### src/rtl/lap_buffer_if.sv
// Port bundle between the stopwatch datapath/display mux and the lap recorder.
interface lap_buffer_if #(
  parameter int unsigned DEPTH = 8
);
  localparam int unsigned IDX_W = $clog2(DEPTH);

  logic             lap;
  logic             clear;
  logic             mode;
  logic [15:0]      time_in;
  logic [IDX_W-1:0] rd_idx;
  logic [15:0]      rd_data;
  logic             rd_valid;
  logic [IDX_W:0]   lap_count;
  logic             overflow;
  logic [15:0]      best_lap;
  logic             best_valid;

  modport master (
    output lap, clear, mode, time_in, rd_idx,
    input  rd_data, rd_valid, lap_count, overflow, best_lap, best_valid
  );

  modport slave (
    input  lap, clear, mode, time_in, rd_idx,
    output rd_data, rd_valid, lap_count, overflow, best_lap, best_valid
  );
endinterface

### src/rtl/lap_buffer.sv
// Lap-time recorder: newest-first history of BCD splits or lap deltas,
// fastest-lap tracking and a registered random-access read port.
module lap_buffer #(
  parameter int unsigned DEPTH = 8
) (
  input logic        clk,
  input logic        rstn,
  lap_buffer_if.slave bus
);
  localparam int unsigned IDX_W = $clog2(DEPTH);
  localparam int unsigned CNT_W = IDX_W + 1;

  logic [15:0]      hist_q [DEPTH];
  logic [15:0]      hist_d [DEPTH];
  logic [15:0]      prev_q, prev_d;
  logic             lap_q, lap_d;
  logic [CNT_W-1:0] lap_count_q, lap_count_d;
  logic             overflow_q, overflow_d;
  logic [15:0]      best_lap_q, best_lap_d;
  logic             best_valid_q, best_valid_d;
  logic [15:0]      rd_data_q, rd_data_d;
  logic             rd_valid_q, rd_valid_d;

  logic             capture;
  logic [15:0]      delta;

  // Mixed-radix BCD subtract a - b, digit radices 10/6/10/10 from the top,
  // final borrow dropped so the 9:59.9 wrap yields a modulo-10:00.0 delta.
  function automatic logic [15:0] bcd_sub(input logic [15:0] a, input logic [15:0] b);
    logic [15:0] r;
    logic        borrow;
    logic [4:0]  d;
    logic [4:0]  radix;
    r      = '0;
    borrow = 1'b0;
    for (int unsigned i = 0; i < 4; i++) begin
      radix = (i == 2) ? 5'd6 : 5'd10;
      d     = 5'(a[4*i +: 4]) - 5'(b[4*i +: 4]) - 5'(borrow);
      if (d[4]) begin
        d      = d + radix;
        borrow = 1'b1;
      end else begin
        borrow = 1'b0;
      end
      r[4*i +: 4] = d[3:0];
    end
    return r;
  endfunction

  assign capture = bus.lap & ~lap_q & ~bus.clear;
  assign delta   = bcd_sub(bus.time_in, prev_q);

  always_comb begin
    hist_d       = hist_q;
    prev_d       = prev_q;
    lap_d        = bus.lap;
    lap_count_d  = lap_count_q;
    overflow_d   = overflow_q;
    best_lap_d   = best_lap_q;
    best_valid_d = best_valid_q;
    rd_data_d    = '0;
    rd_valid_d   = (CNT_W'(bus.rd_idx) < lap_count_q);

    // Read mux works from current storage; an in-range index is always < DEPTH.
    for (int unsigned k = 0; k < DEPTH; k++) begin
      if (rd_valid_d && (IDX_W'(k) == bus.rd_idx)) rd_data_d = hist_q[k];
    end

    if (bus.clear) begin
      for (int unsigned k = 0; k < DEPTH; k++) hist_d[k] = '0;
      prev_d       = '0;
      lap_count_d  = '0;
      overflow_d   = 1'b0;
      best_lap_d   = '0;
      best_valid_d = 1'b0;
    end else if (capture) begin
      hist_d[0] = bus.mode ? delta : bus.time_in;
      for (int unsigned k = 1; k < DEPTH; k++) hist_d[k] = hist_q[k-1];
      prev_d = bus.time_in;
      if (lap_count_q == CNT_W'(DEPTH)) overflow_d  = 1'b1;
      else                              lap_count_d = lap_count_q + CNT_W'(1);
      if (!best_valid_q || (delta < best_lap_q)) begin
        best_lap_d   = delta;
        best_valid_d = 1'b1;
      end
    end
  end

  always_ff @(posedge clk or negedge rstn) begin
    if (!rstn) begin
      for (int unsigned k = 0; k < DEPTH; k++) hist_q[k] <= '0;
      prev_q       <= '0;
      lap_q        <= 1'b0;
      lap_count_q  <= '0;
      overflow_q   <= 1'b0;
      best_lap_q   <= '0;
      best_valid_q <= 1'b0;
      rd_data_q    <= '0;
      rd_valid_q   <= 1'b0;
    end else begin
      hist_q       <= hist_d;
      prev_q       <= prev_d;
      lap_q        <= lap_d;
      lap_count_q  <= lap_count_d;
      overflow_q   <= overflow_d;
      best_lap_q   <= best_lap_d;
      best_valid_q <= best_valid_d;
      rd_data_q    <= rd_data_d;
      rd_valid_q   <= rd_valid_d;
    end
  end

  assign bus.rd_data    = rd_data_q;
  assign bus.rd_valid   = rd_valid_q;
  assign bus.lap_count  = lap_count_q;
  assign bus.overflow   = overflow_q;
  assign bus.best_lap   = best_lap_q;
  assign bus.best_valid = best_valid_q;
endmodule

### src/flat_wrapper.sv
// flat-port wrapper written by rule: the top's interface ports become plain ports
module lap_buffer_flat 
#(
  parameter int unsigned DEPTH = 8
)
  (clk, rstn, bus_lap, bus_clear, bus_mode, bus_time_in, bus_rd_idx, bus_rd_data, bus_rd_valid, bus_lap_count, bus_overflow, bus_best_lap, bus_best_valid);
  lap_buffer_if #(.DEPTH(DEPTH)) bus_i ();
  input logic clk;
  input logic rstn;
  input wire logic [$bits(bus_i.lap)-1:0] bus_lap;
  input wire logic [$bits(bus_i.clear)-1:0] bus_clear;
  input wire logic [$bits(bus_i.mode)-1:0] bus_mode;
  input wire logic [$bits(bus_i.time_in)-1:0] bus_time_in;
  input wire logic [$bits(bus_i.rd_idx)-1:0] bus_rd_idx;
  output wire logic [$bits(bus_i.rd_data)-1:0] bus_rd_data;
  output wire logic [$bits(bus_i.rd_valid)-1:0] bus_rd_valid;
  output wire logic [$bits(bus_i.lap_count)-1:0] bus_lap_count;
  output wire logic [$bits(bus_i.overflow)-1:0] bus_overflow;
  output wire logic [$bits(bus_i.best_lap)-1:0] bus_best_lap;
  output wire logic [$bits(bus_i.best_valid)-1:0] bus_best_valid;
  assign bus_i.lap = bus_lap;
  assign bus_i.clear = bus_clear;
  assign bus_i.mode = bus_mode;
  assign bus_i.time_in = bus_time_in;
  assign bus_i.rd_idx = bus_rd_idx;
  assign bus_rd_data = bus_i.rd_data;
  assign bus_rd_valid = bus_i.rd_valid;
  assign bus_lap_count = bus_i.lap_count;
  assign bus_overflow = bus_i.overflow;
  assign bus_best_lap = bus_i.best_lap;
  assign bus_best_valid = bus_i.best_valid;
  lap_buffer #(.DEPTH(DEPTH)) u_core (.clk(clk), .rstn(rstn), .bus(bus_i));
endmodule
### config.mk
export PLATFORM = ihp-sg13g2
export DESIGN_NAME = lap_buffer_flat
export DESIGN_NICKNAME = d
export VERILOG_FILES = /design/src/rtl/lap_buffer_if.sv /design/src/rtl/lap_buffer.sv /design/src/flat_wrapper.sv
export SDC_FILE = /design/constraint.sdc
export NUM_CORES = 1
export LEC_CHECK = 0
export ABC_AREA = 0
export BUFFER_PORTS_ARGS = -buffer_cell sg13g2_buf_1
export CAP_MARGIN = 30
export CORE_ASPECT_RATIO = 1.25
export CORE_MARGIN = 25
export CORE_UTILIZATION = 50
export DETAILED_ROUTE_END_ITERATION = 6
export PLACE_DENSITY = 0.78
export SLEW_MARGIN = 30
export SYNTH_ARGS = -nofsm -noshare
export SYNTH_HDL_FRONTEND = slang
export SYNTH_SLANG_ARGS = --single-unit
### constraint.sdc
create_clock -name clk -period 7 [get_ports clk]
set_clock_uncertainty 0.05 [all_clocks]
set_input_delay 1.75 -clock clk [delete_from_list [all_inputs] [get_ports clk]]
set_output_delay 1.75 -clock clk [all_outputs]
set_load 0.02 [all_outputs]
==> flow_summary.yaml, run 1 <==
outcome:
  outcome: "complete, but fails checks"
  violations: "max-fanout violations"
pwr:
  seq_power_share_pct: 54.9
  internal-power_w: 0.002191
  switching_share_pct: 17.68
  p_leak_nw: 1186
  p_switching_w: 0.0004708
  combPwrFrac_pct: 6.8
  p_per_area_nw_per_um2: 125.2
  worst_ir_drop_vdd_mv: 2.217
  clock_power_share_pct: 38.3
die:
  coreArea_um2: 38620
  die_h_um: 270.9
  floorplan.die_area_um2: 61410
  io_pins: 63
  nWellTaps: 0
  fp.dieW_um: 226.7
  initial_core_util_pct: 50.53
  rows: 58
timing:
  finalSetupTns_ns: 0
  rsz0062_at_grt: "false"
  setup_ws_ns: 2.348
  drv_slew: 0
  period_minus_slack_ns: 4.652
  setup_viol: 0
  drv_fanout: 1
  tightest_slew_ns: 0.4488
  relSlewSlack_pct: 82.10
  hold_violations: 0
  whs_ns: 0.2462
  min_period_over_period_pct: 66.46
  clock.fmax_mhz: 214.9
yosys:
  synth_cell_type_count: 41
  synth_comb_area_leader: "simple AND/OR/NAND/NOR gates"
  ys_seq_area_share_pct: 46.20
  synth-simple-area-share_pct: 25.10
  postSynthNetCount: 1338
  syn_inst: 1314
  yosys_warnings: 1
  synth_area_um2: 19510
  synth_compound_area_share_pct: 17.65
  synth-seq-cells: 184
  synthMuxAreaShare_pct: 1.888
  avgSynthCellArea_um2: 14.85
  synth_xor_area_share_pct: 1.711
clocking:
  hold_buffers: 0
  cts_root_buf: "buf_8"
  clk_pin_slew_ns: 0.03
  cts_tree: "done"
  clock-sinks: 184
  cts_resized: 0
  clock_path_buffers: 3
  htreeDepth: 5
  numCtsBuffers: 49
  post-cts-setup-buffer-count: 0
  clock_latency_ns: 0.37
setup_path:
  max_stage_delay_ns: 0.32
  end_kind: "flop"
  crit_slowest_cell: "nand3b_1"
  arrival_ns: 4.85
  cp-start-kind: "primary input"
  worst-path-stages: 17
  cp_common_cell: "buf_1"
  critPathTopFamily: "compound AO/OA/AOI/OAI gates"
  crit_type: "in2reg"
  cp_max_fo: 8
  worstPathCellList: "buf_1 > nor2b_2 > a21oi_2 > a22oi_1 > nand3b_1 > a221oi_1 > buf_1 > buf_1 > nand3b_1 > nand4_1 > a221oi_1 > nor3_1 > o21ai_1 > and3_1 > a21o_2 > buf_1 > mux2_1"
  critPathBufInv: 4
  reg2reg_depth: 16
  worst-endpoint-required_ns: 7.20
finish:
  synthToLayoutAreaGrowth_pct: 8.945
  n_antenna_cell: 0
  fin_area_um2: 21260
  layout-drive-gt1-share_pct: 5.065
  nFillCells: 2156
  seq_area_um2: 9014
  multi_input_area_um2: 9047
  nets: 1479
global_route:
  grt_pass1_vias: 9530
  grt_pass1_wl_mm: 61.84
  grt_max_degree: 17
  gr-total-overflow: 0
  antenna_found_initial: 0
  gr-usage-all-layers_pct: 8.325
routing:
  wirelength_mm: 38.63
  wl_per_cell_um: 26.44
  dr.pass1.iters: 5
  drc_errors: 0
  drt_iter0_markers: 768
  viasPerCell: 6.791
  drt.antenna.violating_nets: 0
  vias: 9922
place:
  port_buffers: 62
  place_ws_ns: 2.054
  dp_hpwl_mm: 29.30
  dpl_cell_area_um2: 19710
  gp_congestion: 0.5172
run:
  maxCapViolCount: 0
hold_path:
  holdPathStages: 2
  hold_class: "reg2reg"
-- final cells by class --
cell class,count,area share (%)
inverters,28,0.7340
multi-input cells,986,42.55
flip-flops and latches,184,42.40
clock buffers,49,7.075
repair buffers,206,7.033
clock inverters,8,0.2048
-- synthesized netlist by cell type --
cell / count / area share, %
nor2b_2: 4 / 0.26
and2_2: 1 / 0.056
or3_1: 3 / 0.20
buf_8: 11 / 1.3
buf_2: 6 / 0.28
or4_1: 7 / 0.52
or3_2: 1 / 0.074
and2_1: 17 / 0.79
mux2_1: 17 / 1.6
nor4_1: 5 / 0.28
and4_2: 1 / 0.084
a21oi_2: 5 / 0.37
nand3b_1: 7 / 0.46
nand2b_2: 2 / 0.15
mux2_2: 3 / 0.31
nor2b_1: 31 / 1.4
nor2_2: 2 / 0.11
nand4_1: 26 / 1.5
a221oi_1: 24 / 1.8
buf_16: 6 / 1.4
nor3_1: 30 / 1.4
o21ai_1: 42 / 2.0
a21oi_1: 183 / 8.5
a21o_1: 11 / 0.72
nor2_1: 96 / 3.6
a21o_2: 2 / 0.15
dfrbpq_1: 184 / 46
or2_2: 2 / 0.11
or2_1: 7 / 0.33
and3_1: 4 / 0.26
and4_1: 2 / 0.15
a22oi_1: 75 / 4.2
buf_4: 5 / 0.37
inv_2: 2 / 0.074
nand2b_1: 17 / 0.79
nand2_1: 322 / 12
buf_1: 88 / 3.3
xor2_1: 3 / 0.22
inv_1: 26 / 0.73
xnor2_1: 20 / 1.5
nand3_1: 14 / 0.65
-- sequential cells by signal, indices dropped and copies added (netlist names) --
| name | flops |
|---|---|
| u_core.bus.rd_data | 16 |
| u_core.bus.lap_count | 4 |
| u_core.hist_q | 128 |
| u_core.bus.best_lap | 16 |
| u_core.bus.best_valid | 1 |
| u_core.bus.overflow | 1 |
| u_core.bus.rd_valid | 1 |
| u_core.lap_q | 1 |
| u_core.prev_q | 16 |
-- cell families (layout without fill, tap and decap cells) --
family | Yosys count | in the layout
xor gates and xnor gates | 23 | 23
and+or+nand+nor | 601 | 601
AOI/OAI and AO/OA | 342 | 342
muxes | 20 | 20
DFF | 184 | 184
buffers and inverters | 144 | 291
-- stage by stage --
step / util [%] / cells / power, W
floorplan: - / 1314 / 0.001606
global placement: 51.04 / 1404 / 0.001650
detailed placement: 51.04 / 1404 / 0.001654
CTS: 55.05 / 1461 / 0.002662
global route: 55.05 / 1461 / 0.002730
finish: 55.05 / 1461 / 0.002663
-- power groups by stage --
stage | sequential, W | combinational (W) | clock, W
after global routing | 0.00146 | 0.000201 | 0.00107
after CTS | 0.00146 | 0.000180 | 0.00102
after floorplan | 0.00147 | 0.000134 | 0
after detailed placement | 0.00147 | 0.000179 | 0
final | 0.00146 | 0.000182 | 0.00102
after global placement | 0.00147 | 0.000176 | 0
-- tightest hold or removal path, cell delays in order (launching register included) --
cell      delay [ns]
dfrbpq_1        0.17
nand2_1         0.03
a21oi_1         0.05
-- layer usage --
metal | wire [um] | share of wire, % | global-route usage [%] | vias to the layer above
Metal1 | - | - | - | 4937
Metal2 | 20210 | 52 | 21.70 | 4642
Metal3 | 16550 | 43 | 12.43 | 341
Metal4 | 1866 | 4.8 | 0.1856 | 2
Metal5 | 9 | 0.023 | 0 | -
-- worst paths after layout --
path / from / end / slack (ns)
setup / recovery: bus_time_in[0] / u_core.bus.best_lap[7] / 2.35
hold / removal: u_core.hist_q[8] / u_core.hist_q[8] / 0.25
setup reg to reg: u_core.prev_q[1] / u_core.bus.best_lap[7] / 3.56
hold reg to reg: u_core.hist_q[8] / u_core.hist_q[8] / 0.25
max in group asynchronous: rstn / u_core.hist_q[50] / 4.07
min in group asynchronous: rstn / u_core.bus.best_valid / 1.65
-- cells in the final DEF, fill, tap and decap left out, types with 3 or more instances in the layout --
cell type,instances
a21o_1,11
a21oi_1,183
a21oi_2,5
a221oi_1,24
a22oi_1,75
and2_1,17
and3_1,4
buf_1,206
buf_16,16
buf_8,33
dfrbpq_1,184
inv_1,34
mux2_1,17
mux2_2,3
nand2_1,322
nand2b_1,17
nand3_1,14
nand3b_1,7
nand4_1,26
nor2_1,96
nor2b_1,31
nor2b_2,4
nor3_1,30
nor4_1,5
o21ai_1,42
or2_1,7
or3_1,3
or4_1,7
xnor2_1,20
xor2_1,3
Note: power is estimated with default switching activity, not from simulation.
==> run 2, diff against run 1 <==
Clock period 7 ns to 4.5 ns, I/O delays scaled along.
==> flow_summary.yaml, run 2 (same netlist as run 1, synthesis figures left out) <==
outcome:
  outcome: "complete, but fails checks"
  violations: "design-rule violations, max-fanout violations"
clocking:
  htreeDepth: 5
  cts_resized: 0
  clock_path_buffers: 3
  cts_tree: "done"
  post-cts-setup-buffer-count: 0
  hold_buffers: 0
  clk_pin_slew_ns: 0.03
  cts_root_buf: "buf_8"
  clock_latency_ns: 0.41
  clock-sinks: 184
  numCtsBuffers: 49
setup_path:
  max_stage_delay_ns: 0.47
  cp_common_cell: "buf_1"
  arrival_ns: 4.07
  cp_max_fo: 8
  worstPathCellList: "buf_1 > nand2b_2 > a21oi_2 > a22oi_1 > nand3b_1 > a221oi_1 > buf_1 > nor4_1 > nor4_1 > a22oi_1 > nor2b_1 > o21ai_1 > and3_1 > a21o_2 > buf_1 > mux2_1"
  worst-endpoint-required_ns: 4.69
  crit_slowest_cell: "a221oi_1"
  end_kind: "flop"
  critPathBufInv: 3
  cp-start-kind: "primary input"
  crit_type: "in2reg"
  critPathTopFamily: "compound AO/OA/AOI/OAI gates"
die:
  rows: 58
  initial_core_util_pct: 50.53
  floorplan.die_area_um2: 61410
  nWellTaps: 0
  fp.dieW_um: 226.7
  die_h_um: 270.9
  io_pins: 63
  coreArea_um2: 38620
hold_path:
  hold_class: "reg2reg"
place:
  dpl_cell_area_um2: 19720
  gp_congestion: 0.5018
  dp_hpwl_mm: 29.62
  port_buffers: 62
global_route:
  grt_pass1_vias: 9551
  grt_max_degree: 17
  grt_pass1_wl_mm: 61.78
  gr-total-overflow: 0
  gr-usage-all-layers_pct: 8.373
  antenna_found_initial: 0
timing:
  hold_violations: 0
  period_minus_slack_ns: 3.881
  tightest_slew_ns: 0.6361
  finalSetupTns_ns: 0
  drv_fanout: 1
  whs_ns: 0.2044
  relSlewSlack_pct: 74.63
  min_period_over_period_pct: 86.23
  drv_slew: 0
  rsz0062_at_grt: "false"
  clock.fmax_mhz: 257.7
  setup_viol: 0
routing:
  wirelength_mm: 39.03
  viasPerCell: 6.873
  drc_errors: 2
  drt.antenna.violating_nets: 0
  dr.pass1.iters: 7
  vias: 10040
  wl_per_cell_um: 26.72
  drt_iter0_markers: 813
finish:
  nets: 1479
  final_cell_mix: "nand2_1, buf_1, dfrbpq_1, a21oi_1, nor2_1"
  layout-drive-gt1-share_pct: 5.270
  top_register: "u_core.hist_q"
  final_common_cell: "nand2_1"
  synthToLayoutAreaGrowth_pct: 8.973
  nFillCells: 2099
  fin_area_um2: 21260
  n_antenna_cell: 0
  largest_reg_flops: 128
pwr:
  p_leak_nw: 1196
  worst_ir_drop_vdd_mv: 3.697
  p_per_area_nw_per_um2: 194.1
  power_w: 0.004127
run:
  maxCapViolCount: 0
==> run 2: changes by cell type in the layout (fill, tap and decap cells not counted) <==
cell | previous run | this run
buf_2 | 0 | 3
buf_1 | 206 | 203
==> run 2: final cells by class <==
class	count	area [um^2]	share of cell area, %
clock buffers	49	1504	7.073
clock inverters	8	43.55	0.2048
inverters	28	156.0	0.7338
multi-input cells	986	9047	42.54
flip-flops and latches	184	9014	42.39
repair buffers	206	1501	7.056
==> run 2: worst register-to-register path: cells and delay by family (launching register included) <==
family | cells | stage delay (ns)
AND/OR/NAND/NOR | 6 | 0.95
multiplexers | 1 | 0.22
flip-flops | 1 | 0.23
AO/OA/AOI/OAI | 6 | 1.22
buffers and inverters | 2 | 0.46
==> run 2: stage by stage <==
| step | worst slack (ns) | utilization, % | cells |
|---|---|---|---|
| 5_1_grt | 0.4180 | 55.06 | 1461 |
| 6_report | 0.6195 | 55.06 | 1461 |
| 3_5_place_dp | 0.3493 | 51.05 | 1404 |
| 2_1_floorplan | 1.060 | - | 1314 |
| 4_1_cts | 0.7386 | 55.06 | 1461 |
| 3_3_place_gp | 0.3940 | 51.05 | 1404 |
==> run 2: per-layer routing <==
layer	GRT usage, %	routed length [um]
Metal2	21.99	20110
Metal3	12.45	16680
Metal4	0.07853	2238
Metal5	0	11
==> run 2: report_power, final <==
| group | total (W) | switching [W] | internal (W) |
|---|---|---|---|
| sequential | 0.00227 | 0.0000225 | 0.00225 |
| clock | 0.00157 | 0.000507 | 0.00106 |
| combinational | 0.000284 | 0.000187 | 0.0000969 |
| total | 0.00413 | 0.000716 | 0.00341 |
==> run 2: worst paths after layout <==
kind | depth (start not counted) | startpoint | slack (ns) | endpoint
max | 16 | bus_time_in[1] | 0.62 | u_core.bus.best_lap[1]
min | 2 | u_core.hist_q[73] | 0.20 | u_core.hist_q[57]
max reg2reg | 15 | u_core.prev_q[1] | 1.24 | u_core.bus.best_lap[1]
min reg2reg | 2 | u_core.hist_q[73] | 0.20 | u_core.hist_q[57]
max in group asynchronous | 5 | rstn | 2.43 | u_core.bus.rd_data[13]
min in group asynchronous | 1 | rstn | 1.10 | u_core.prev_q[11]
==> run 3, diff against run 2 <==
Settings changed: CELL_PAD_IN_SITES_DETAIL_PLACEMENT set to 0, CELL_PAD_IN_SITES_GLOBAL_PLACEMENT set to 1, CORE_MARGIN 25 to 20, PLACE_DENSITY 0.78 to 0.93.
Clock period 4.5 ns to 4.6 ns, I/O delays scaled along.
==> flow_summary.yaml, run 3 (same netlist as run 1, synthesis figures left out) <==
outcome:
  outcome: "complete, but fails checks"
  violations: "max-fanout violations"
routing:
  wirelength_mm: 38.29
  drt.antenna.violating_nets: 0
  drc_errors: 0
  vias: 9960
  viasPerCell: 6.803
  drt_iter0_markers: 782
  dr.pass1.iters: 4
  wl_per_cell_um: 26.15
setup_path:
  crit_slowest_cell: "a221oi_1"
  worst-endpoint-required_ns: 4.80
  ff2ff_setup_slack_ns: 1.37
  max_stage_delay_ns: 0.28
  reg2reg_depth: 17
  critPathTopFamily: "compound AO/OA/AOI/OAI gates"
  critPathBufInv: 3
  r2r-end: "u_core.bus.best_lap[3]"
  end_kind: "flop"
  cp_max_fo: 8
  crit_type: "in2reg"
  regToRegStartpoint: "u_core.prev_q[6]"
  crit_start: "bus_time_in[0]"
  cp-start-kind: "primary input"
  arrival_ns: 4.01
  worstPathCellList: "buf_1 > nor2b_2 > a21oi_2 > a22oi_1 > nand3b_1 > buf_1 > nand3b_1 > a21oi_1 > mux2_2 > a221oi_1 > a21oi_2 > and4_1 > a221oi_1 > a21o_2 > buf_1 > mux2_1"
  cp_common_cell: "buf_1"
finish:
  layout-drive-gt1-share_pct: 5.191
  final_cell_mix: "nand2_1, buf_1, dfrbpq_1, a21oi_1, nor2_1"
  final_common_cell: "nand2_1"
  top_register: "u_core.hist_q"
  synthToLayoutAreaGrowth_pct: 9.075
  nets: 1482
  n_antenna_cell: 0
  largest_reg_flops: 128
  fin_area_um2: 21280
timing:
  finalSetupTns_ns: 0
  tightest_slew_ns: 0.5129
  setup_viol: 0
  setup_ws_ns: 0.7847
  rsz0062_at_grt: "false"
  min_period_over_period_pct: 82.94
  drv_fanout: 1
  period_minus_slack_ns: 3.815
  drv_slew: 0
  whs_ns: 0.2373
  relSlewSlack_pct: 79.54
  clock.fmax_mhz: 262.1
  hold_violations: 0
pwr:
  p_per_area_nw_per_um2: 189.8
  worst_ir_drop_vdd_mv: 4.260
  internal-power_w: 0.003334
  p_leak_nw: 1143
  switching_share_pct: 17.44
  clock_power_share_pct: 38.0
  p_switching_w: 0.0007046
  combPwrFrac_pct: 6.9
  seq_power_share_pct: 55.1
die:
  die_h_um: 260.9
  rows: 57
  coreArea_um2: 37960
  floorplan.die_area_um2: 56530
  io_pins: 63
  fp.dieW_um: 216.7
  nWellTaps: 0
  initial_core_util_pct: 51.41
global_route:
  grt_pass1_vias: 9588
  grt_max_degree: 17
  gr-total-overflow: 0
  grt_pass1_wl_mm: 61.79
  antenna_found_initial: 0
  gr-usage-all-layers_pct: 9.021
clocking:
  cts_tree: "done"
  clk_pin_slew_ns: 0.03
  clock_path_buffers: 3
  clock_latency_ns: 0.37
  cts_resized: 0
  numCtsBuffers: 49
  post-cts-setup-buffer-count: 0
  clock-sinks: 184
  htreeDepth: 5
  cts_root_buf: "buf_8"
  hold_buffers: 0
hold_path:
  holdPathStages: 2
  min_to: "u_core.bus.overflow"
  hold_class: "reg2reg"
  holdCritStartpoint: "u_core.bus.overflow"
run:
  maxCapViolCount: 0
place:
  gp_congestion: 0.5037
  dpl_cell_area_um2: 19740
  port_buffers: 62
  dp_hpwl_mm: 29.24
  place_ws_ns: 0.4088
run 3: cell count changes in the layout (fill, tap and decap cells not counted):
cell   previous run  this run
buf_1           203       207
buf_2             3         2
run 3: per-stage QoR:
| step | std cells | util [%] | power [W] |
|---|---|---|---|
| finish | 1464 | 56.08 | 0.004040 |
| global route | 1464 | 56.08 | 0.004147 |
| CTS | 1464 | 56.08 | 0.004049 |
| detailed placement | 1407 | 52.00 | 0.002520 |
| global placement | 1407 | 52.00 | 0.002515 |
| floorplan | 1314 | - | 0.002444 |
run 3: worst max path at each step:
stage                              end  slack, ns  depth (start not counted)
2_1_floorplan  u_core.bus.best_lap[11]       1.14                         18
3_3_place_gp    u_core.bus.best_lap[1]       0.50                         17
3_5_place_dp    u_core.bus.best_lap[3]       0.41                         16
4_1_cts         u_core.bus.best_lap[3]       0.81                         16
5_1_grt         u_core.bus.best_lap[5]       0.55                         17
6_report        u_core.bus.best_lap[3]       0.78                         16
run 3: area by class of cell:
cell class	count	area (um^2)
sequential	184	9014
timing repair buffer	209	1520
clock inverter	8	43.55
inverter	28	156.0
fill	2107	16670
multi-input combinational	986	9047
clock buffer	49	1504
run 3: worst min-delay path, delay by kind of cell, from the launching register on:
| family | cells | cell delay, ns |
|---|---|---|
| DFF | 1 | 0.17 |
| AOI/OAI and AO/OA | 1 | 0.05 |
| and+or+nand+nor | 1 | 0.03 |
run 3: routing by layer:
metal	vias up	wire length, um	GRT usage, %
Metal1	4956	-	-
Metal2	4665	19750	23.46
Metal3	337	16790	13.70
Metal4	2	1728	0
Metal5	-	12	0
run 3: power by group through the flow:
stage / clock [W] / combinational, W / sequential, W
final: 0.00154 / 0.000280 / 0.00222
after global routing: 0.00161 / 0.000309 / 0.00223
after CTS: 0.00155 / 0.000278 / 0.00222
after detailed placement: 0 / 0.000277 / 0.00224
after global placement: 0 / 0.000273 / 0.00224
after floorplan: 0 / 0.000204 / 0.00224
